`src/rtl/ecg_acc_pkg.sv`:
```
// Shared accumulator and int8 types for the MAC, requantization and pooling stages.
package ecg_acc_pkg;
    localparam int ACC_W  = 24;
    localparam int BIAS_W = 16;
    localparam int Q_W    = 8;
    localparam int Q_MAX  = 127;
    localparam int Q_MIN  = -128;

    typedef logic signed [ACC_W-1:0] acc_t;
    typedef logic signed [Q_W-1:0]   q_t;
endpackage

```
`src/rtl/requant_relu_unit_sat_clip.sv`:
```
// sat_clip_s8: combinational optional-ReLU plus saturation of a wide signed value to int8.
module sat_clip_s8
    import ecg_acc_pkg::*;
#(
    parameter int IN_W = ACC_W + 2
) (
    input  logic signed [IN_W-1:0] din,
    input  logic                   relu,
    output q_t                     dout,
    output logic                   clip
);
    localparam logic signed [IN_W-1:0] HI = IN_W'(Q_MAX);
    localparam logic signed [IN_W-1:0] LO = IN_W'(Q_MIN);

    // ReLU takes precedence over clipping; a zeroed negative is not a saturation event
    always_comb begin
        dout = q_t'(0);
        clip = 1'b0;
        if (relu && din[IN_W-1]) begin
            dout = q_t'(0);
            clip = 1'b0;
        end else if (din > HI) begin
            dout = q_t'(Q_MAX);
            clip = 1'b1;
        end else if (din < LO) begin
            dout = q_t'(Q_MIN);
            clip = 1'b1;
        end else begin
            dout = din[Q_W-1:0];
            clip = 1'b0;
        end
    end
endmodule

```
`src/rtl/requant_relu_unit.sv`:
```
// requant_relu_unit: bias add, arithmetic shift, optional ReLU and int8 saturation, 3-cycle latency.
// Define REQUANT_ROUND_EN to round half up in the shift stage instead of truncating.
module requant_relu_unit
    import ecg_acc_pkg::*;
#(
    parameter int ACC_W  = ecg_acc_pkg::ACC_W,
    parameter int BIAS_W = ecg_acc_pkg::BIAS_W,
    parameter int LAT    = 3
) (
    input  logic                     clk,
    input  logic                     rst_n,
    input  logic                     en_in,
    input  logic signed [ACC_W-1:0]  Xin,
    input  logic signed [BIAS_W-1:0] bias,
    input  logic [4:0]               shift,
    input  logic                     relu_en,
    output logic signed [Q_W-1:0]    Yout,
    output logic                     en_out,
    output logic [15:0]              sat_cnt
);
    localparam int S1_W = ACC_W + 1;
    localparam int S2_W = ACC_W + 2;

    if (LAT != 3) begin : g_lat_check
        $error("requant_relu_unit: LAT must be 3");
    end

    logic                     en_prev_r;
    logic signed [BIAS_W-1:0] bias_r;
    logic [4:0]               shift_r;
    logic                     relu_r;

    logic                     start_s;
    logic signed [BIAS_W-1:0] bias_eff_s;
    logic [4:0]               shift_eff_s;
    logic                     relu_eff_s;

    logic                     v1_r;
    logic signed [S1_W-1:0]   s1_r;
    logic [4:0]               shift1_r;
    logic                     relu1_r;
    logic signed [S1_W-1:0]   s1_s;

    logic                     v2_r;
    logic signed [S2_W-1:0]   s2_r;
    logic                     relu2_r;
    logic signed [S2_W-1:0]   s1_ext_s;
    logic signed [S2_W-1:0]   s2_s;

    q_t                       clip_y_s;
    logic                     clip_s;
    logic signed [Q_W-1:0]    yout_r;
    logic                     en_out_r;
    logic [15:0]              sat_cnt_r;

    assign start_s = en_in & ~en_prev_r;

    // First sample of a burst bypasses the config registers so it already sees the new settings
    always_comb begin
        if (start_s) begin
            bias_eff_s  = bias;
            shift_eff_s = shift;
            relu_eff_s  = relu_en;
        end else begin
            bias_eff_s  = bias_r;
            shift_eff_s = shift_r;
            relu_eff_s  = relu_r;
        end
    end

    assign s1_s = S1_W'(Xin) + S1_W'(bias_eff_s);

`ifdef REQUANT_ROUND_EN
    localparam logic [4:0] SH_LIM = 5'(ACC_W + 1);
    logic signed [S2_W-1:0] rnd_s;

    // Half-LSB rounding offset; beyond SH_LIM the result is pure sign bits and no offset applies
    always_comb begin
        s1_ext_s = S2_W'(s1_r);
        if (shift1_r != 5'd0 && shift1_r <= SH_LIM) begin
            rnd_s = {{(S2_W-1){1'b0}}, 1'b1} << (shift1_r - 5'd1);
        end else begin
            rnd_s = {S2_W{1'b0}};
        end
        s2_s = (s1_ext_s + rnd_s) >>> shift1_r;
    end
`else
    // Truncating arithmetic shift (floor)
    always_comb begin
        s1_ext_s = S2_W'(s1_r);
        s2_s     = s1_ext_s >>> shift1_r;
    end
`endif

    sat_clip_s8 #(
        .IN_W (S2_W)
    ) u_clip (
        .din  (s2_r),
        .relu (relu2_r),
        .dout (clip_y_s),
        .clip (clip_s)
    );

    // Burst-start detection and config capture
    always_ff @(posedge clk or negedge rst_n) begin
        if (!rst_n) begin
            en_prev_r <= 1'b0;
            bias_r    <= {BIAS_W{1'b0}};
            shift_r   <= 5'd0;
            relu_r    <= 1'b0;
        end else begin
            en_prev_r <= en_in;
            if (start_s) begin
                bias_r  <= bias;
                shift_r <= shift;
                relu_r  <= relu_en;
            end
        end
    end

    // Stages 1 and 2 each carry their own config copy so overlapping bursts stay isolated
    always_ff @(posedge clk or negedge rst_n) begin
        if (!rst_n) begin
            v1_r     <= 1'b0;
            s1_r     <= {S1_W{1'b0}};
            shift1_r <= 5'd0;
            relu1_r  <= 1'b0;
            v2_r     <= 1'b0;
            s2_r     <= {S2_W{1'b0}};
            relu2_r  <= 1'b0;
        end else begin
            v1_r     <= en_in;
            s1_r     <= s1_s;
            shift1_r <= shift_eff_s;
            relu1_r  <= relu_eff_s;
            v2_r     <= v1_r;
            s2_r     <= s2_s;
            relu2_r  <= relu1_r;
        end
    end

    // Stage 3 output registers and saturation counter; a burst start wins over a same-cycle clip
    always_ff @(posedge clk or negedge rst_n) begin
        if (!rst_n) begin
            yout_r    <= {Q_W{1'b0}};
            en_out_r  <= 1'b0;
            sat_cnt_r <= 16'd0;
        end else begin
            en_out_r <= v2_r;
            yout_r   <= v2_r ? clip_y_s : {Q_W{1'b0}};
            if (start_s) begin
                sat_cnt_r <= 16'd0;
            end else if (v2_r && clip_s && sat_cnt_r != 16'hFFFF) begin
                sat_cnt_r <= sat_cnt_r + 16'd1;
            end
        end
    end

    assign Yout    = yout_r;
    assign en_out  = en_out_r;
    assign sat_cnt = sat_cnt_r;
endmodule

```
`config.mk`:
```
export PLATFORM = asap7
export DESIGN_NAME = requant_relu_unit
export DESIGN_NICKNAME = d
export VERILOG_FILES = /design/src/rtl/ecg_acc_pkg.sv /design/src/rtl/requant_relu_unit_sat_clip.sv /design/src/rtl/requant_relu_unit.sv
export SDC_FILE = /design/constraint.sdc
export NUM_CORES = 1
export LEC_CHECK = 0
export BUFFER_PORTS_ARGS = -buffer_cell BUFx2_ASAP7_75t_R
export CORE_ASPECT_RATIO = 1.75
export CORE_MARGIN = 1.2
export CORE_UTILIZATION = 55
export CORNER = TC
export DETAILED_ROUTE_END_ITERATION = 10
export GPL_ROUTABILITY_DRIVEN = 0
export MAX_ROUTING_LAYER = M5
export PLACE_DENSITY = 0.81
export SYNTH_ARGS = -nofsm -noshare
export SYNTH_HDL_FRONTEND = slang
export SYNTH_SLANG_ARGS = --single-unit
```
`constraint.sdc`:
```
# times in ps, capacitances in fF
create_clock -name clk -period 690 [get_ports clk]
set_input_delay 103.5 -clock clk [delete_from_list [all_inputs] [get_ports clk]]
set_output_delay 103.5 -clock clk [all_outputs]
set_load 0.5 [all_outputs]
```
==> qor.yml <==
layout:
  design_area_um2: 121
  nets: 1019
  area_growth_syn_to_layout_pct: 11.0
  n_fill_cell: 1058
  antennaDiodeCount: 0
  layout_common_cells: "100 x DFFASRHQNx1, 100 x TIEHIx1, 89 x AO21x1, 80 x INVx1, 72 x BUFx2"
  regArea_um2: 37.9
  multiInputGateArea_um2: 63.0
  drive_gt1_share_pct: 33.6
synthesis:
  ys_seq_area_share_pct: 34.9
  ys_top_cells_by_area: "DFFASRHQNx1 35%, AO21x1 7.2%, AND2x2 5.2%"
  ys_types: 44
  yosys_warnings: 1
  async_flop_share_pct: 100
  netlist_instances: 832
  syn_avg_cell_area_um2: 0.130
  yosys.area.top_type_share_pct: 34.9
  ys_seq_elements: 100
  synth_area_um2: 109
  yosysTopAreaCell: "DFFASRHQNx1"
  ys_dominant_reg_cell: "DFFASRHQNx1"
die:
  coreArea_um2: 193
  placementRows: 68
  start_util_pct: 56.2
  die_x_um: 13.0
  die-area_um2: 273
  fp.dieH_um: 21.0
  num_io_pins: 74
setup_path:
  cp_cell_sequence: "NAND2x2 -> NAND2x1 -> AO33x2 -> AND2x2 -> AO221x1 -> AO21x1 -> AOI221x1 -> OA21x2 -> FAx1"
  cp_data_required_time_ps: 734
  reg2reg_slack_ps: 157
  critPathMaxStageDelay_ps: 104
  start_kind: "flop"
  setup.worst_path.start: "v1_r"
  crit_family: "compound AO/OA/AOI/OAI gates"
  worstRegToRegCells: 9
  worstPathMaxFanout: 39
  worstSetupEndpointType: "flop"
  cp.buffers_inverters: 0
  timing.rr.end: "s1_r[23]"
  crit_type: "reg2reg"
  worstReg2RegStart: "v1_r"
  arrival_ps: 577
  slowest_stage: "DFFASRHQNx1"
power:
  pwr-share-clk_pct: 16.3
  p_comb_share_pct: 46.4
  pwr_density_cell_nw_per_um2: 4880
  power.net_switching_mw: 0.224
  p_leak_nw: 79.0
  switching_share_pct: 38.1
  internal_power_mw: 0.364
  totalPowerFinal_mw: 0.588
  pwr-share-seq_pct: 37.3
  ir_drop_v: 0.00190
clock_network:
  clock_latency_ps: 68
  cts_post_setup_buffers_inserted: 0
  ctsResizeCount: 0
  numCtsBuffers: 9
  clk_pin_slew_worst_paths_ps: 32
  cts_hold_buffers: 0
  cts_max_level: 3
  clock_sinks: 100
  cts_buffer_depth: 2
  tritoncts: "built"
  cts-root-buf: "BUFx4"
grt:
  grt_overflow: 0
  grt_pass1_vias: 7135
  grt_usage_pct: 11.7
  grt_pass1_wl_mm: 3.22
  grt_max_degree: 53
timing:
  relSlewSlack_pct: 37.9
  grt_setup_unrepaired: "false"
  final_max_slew_viol_count: 0
  worst_slew_pin_slew_ps: 199
  tns_ps: 0
  finalHoldViolCount: 0
  fmax_ghz: 1.88
  period_needed_ps: 533
  finalClockSkew_ps: 5.93
  setup_viol: 0
  post-route-period-util_pct: 77.2
drt:
  drt_first_iter_violations: 170
  wl_per_cell_um: 1.78
  drc: 0
  vias: 7526
  vias_per_cell: 6.79
  antenna_left: 0
  wl_mm: 1.97
  dr.pass1.iters: 4
min_path:
  whs_path_depth: 1
  worstHoldPathType: "reg2reg"
  holdPathEnd: "relu2_r"
  min_from: "relu1_r"
job:
  drv_cap: 0
place:
  place_hpwl_mm: 1.61
  placed_area_um2: 119
  io_buffers: 73
status:
  status: "finished clean"
through the flow:
| step | worst slack, ps | instances | utilization [%] | hold slack [ps] |
|---|---|---|---|---|
| finish | 157 | 1109 | 62.3 | 49.3 |
| detailed placement | 128 | 1093 | 61.3 | 50.6 |
| floorplan | 248 | 931 | - | 48.7 |
| global placement | 134 | 1093 | 61.3 | 50.5 |
| global route | 142 | 1109 | 62.3 | 45.6 |
| CTS | 166 | 1109 | 62.3 | 47.9 |
kinds of logic (layout without fill, tap and decap cells):
group	Yosys count	after routing	synth area share (%)
other	1	100	0.0403
and+or+nand+nor	310	310	26.4
buffers and inverters	133	175	7.05
AOI/OAI and AO/OA	244	244	25.1
DFF	100	100	34.9
adders and majority gates	9	9	1.22
xor gates and xnor gates	35	35	5.28
power groups by stage:
stage	Combinational, mW	Clock [mW]	Sequential [mW]
2_1_floorplan	0.246	0	0.218
3_3_place_gp	0.270	0	0.223
3_5_place_dp	0.272	0	0.225
4_1_cts	0.272	0.0970	0.220
5_1_grt	0.286	0.102	0.222
6_report	0.273	0.0959	0.219
state kept, by name (all words and copies together) (netlist names):
register	cells
v2_r	1
shift1_r	5
relu1_r	1
sat_cnt	16
v1_r	1
Yout	8
s2_r	25
relu2_r	1
en_out	1
bias_r	16
s1_r	25
final cells by class:
cell class,count,share of cell area (%)
clock buffer,9,0.762
clock inverter,7,0.859
inverter,80,2.90
multi-input combinational,598,52.2
sequential,100,31.5
tap,136,3.29
tie,100,3.63
timing repair buffer,79,4.86
Yosys cell counts (all sizes together), types with 10 or more instances:
| master | count |
|---|---|
| OA211 | 33 |
| DFFASRHQN | 100 |
| OR2 | 41 |
| AND3 | 43 |
| XNOR2 | 28 |
| OR4 | 10 |
| NOR2 | 29 |
| NAND2 | 55 |
| OR3 | 36 |
| OA21 | 41 |
| AOI21 | 32 |
| AND4 | 13 |
| INV | 80 |
| BUF | 53 |
| AND2 | 66 |
| AO21 | 89 |
per-layer routing:
| layer | vias to the layer above | wire length (um) | global-route usage [%] |
|---|---|---|---|
| M1 | 3017 | - | - |
| M6 | 0 | 0 | - |
| M4 | 51 | 105 | 1.46 |
| M5 | 0 | 63 | 2.76 |
| M2 | 4177 | 561 | 15.0 |
| M7 | - | 0 | - |
| M3 | 281 | 1240 | 23.2 |
how the worst max path moves through the flow:
| stage | endpoint | slack [ps] | cells past startpoint |
|---|---|---|---|
| 2_1_floorplan | s1_r[23] | 248 | 11 |
| 3_3_place_gp | s1_r[14] | 134 | 12 |
| 3_5_place_dp | s1_r[14] | 128 | 12 |
| 4_1_cts | s1_r[14] | 166 | 11 |
| 5_1_grt | s1_r[23] | 142 | 9 |
| 6_report | s1_r[23] | 157 | 9 |
Power figures use the tool's default switching activity.
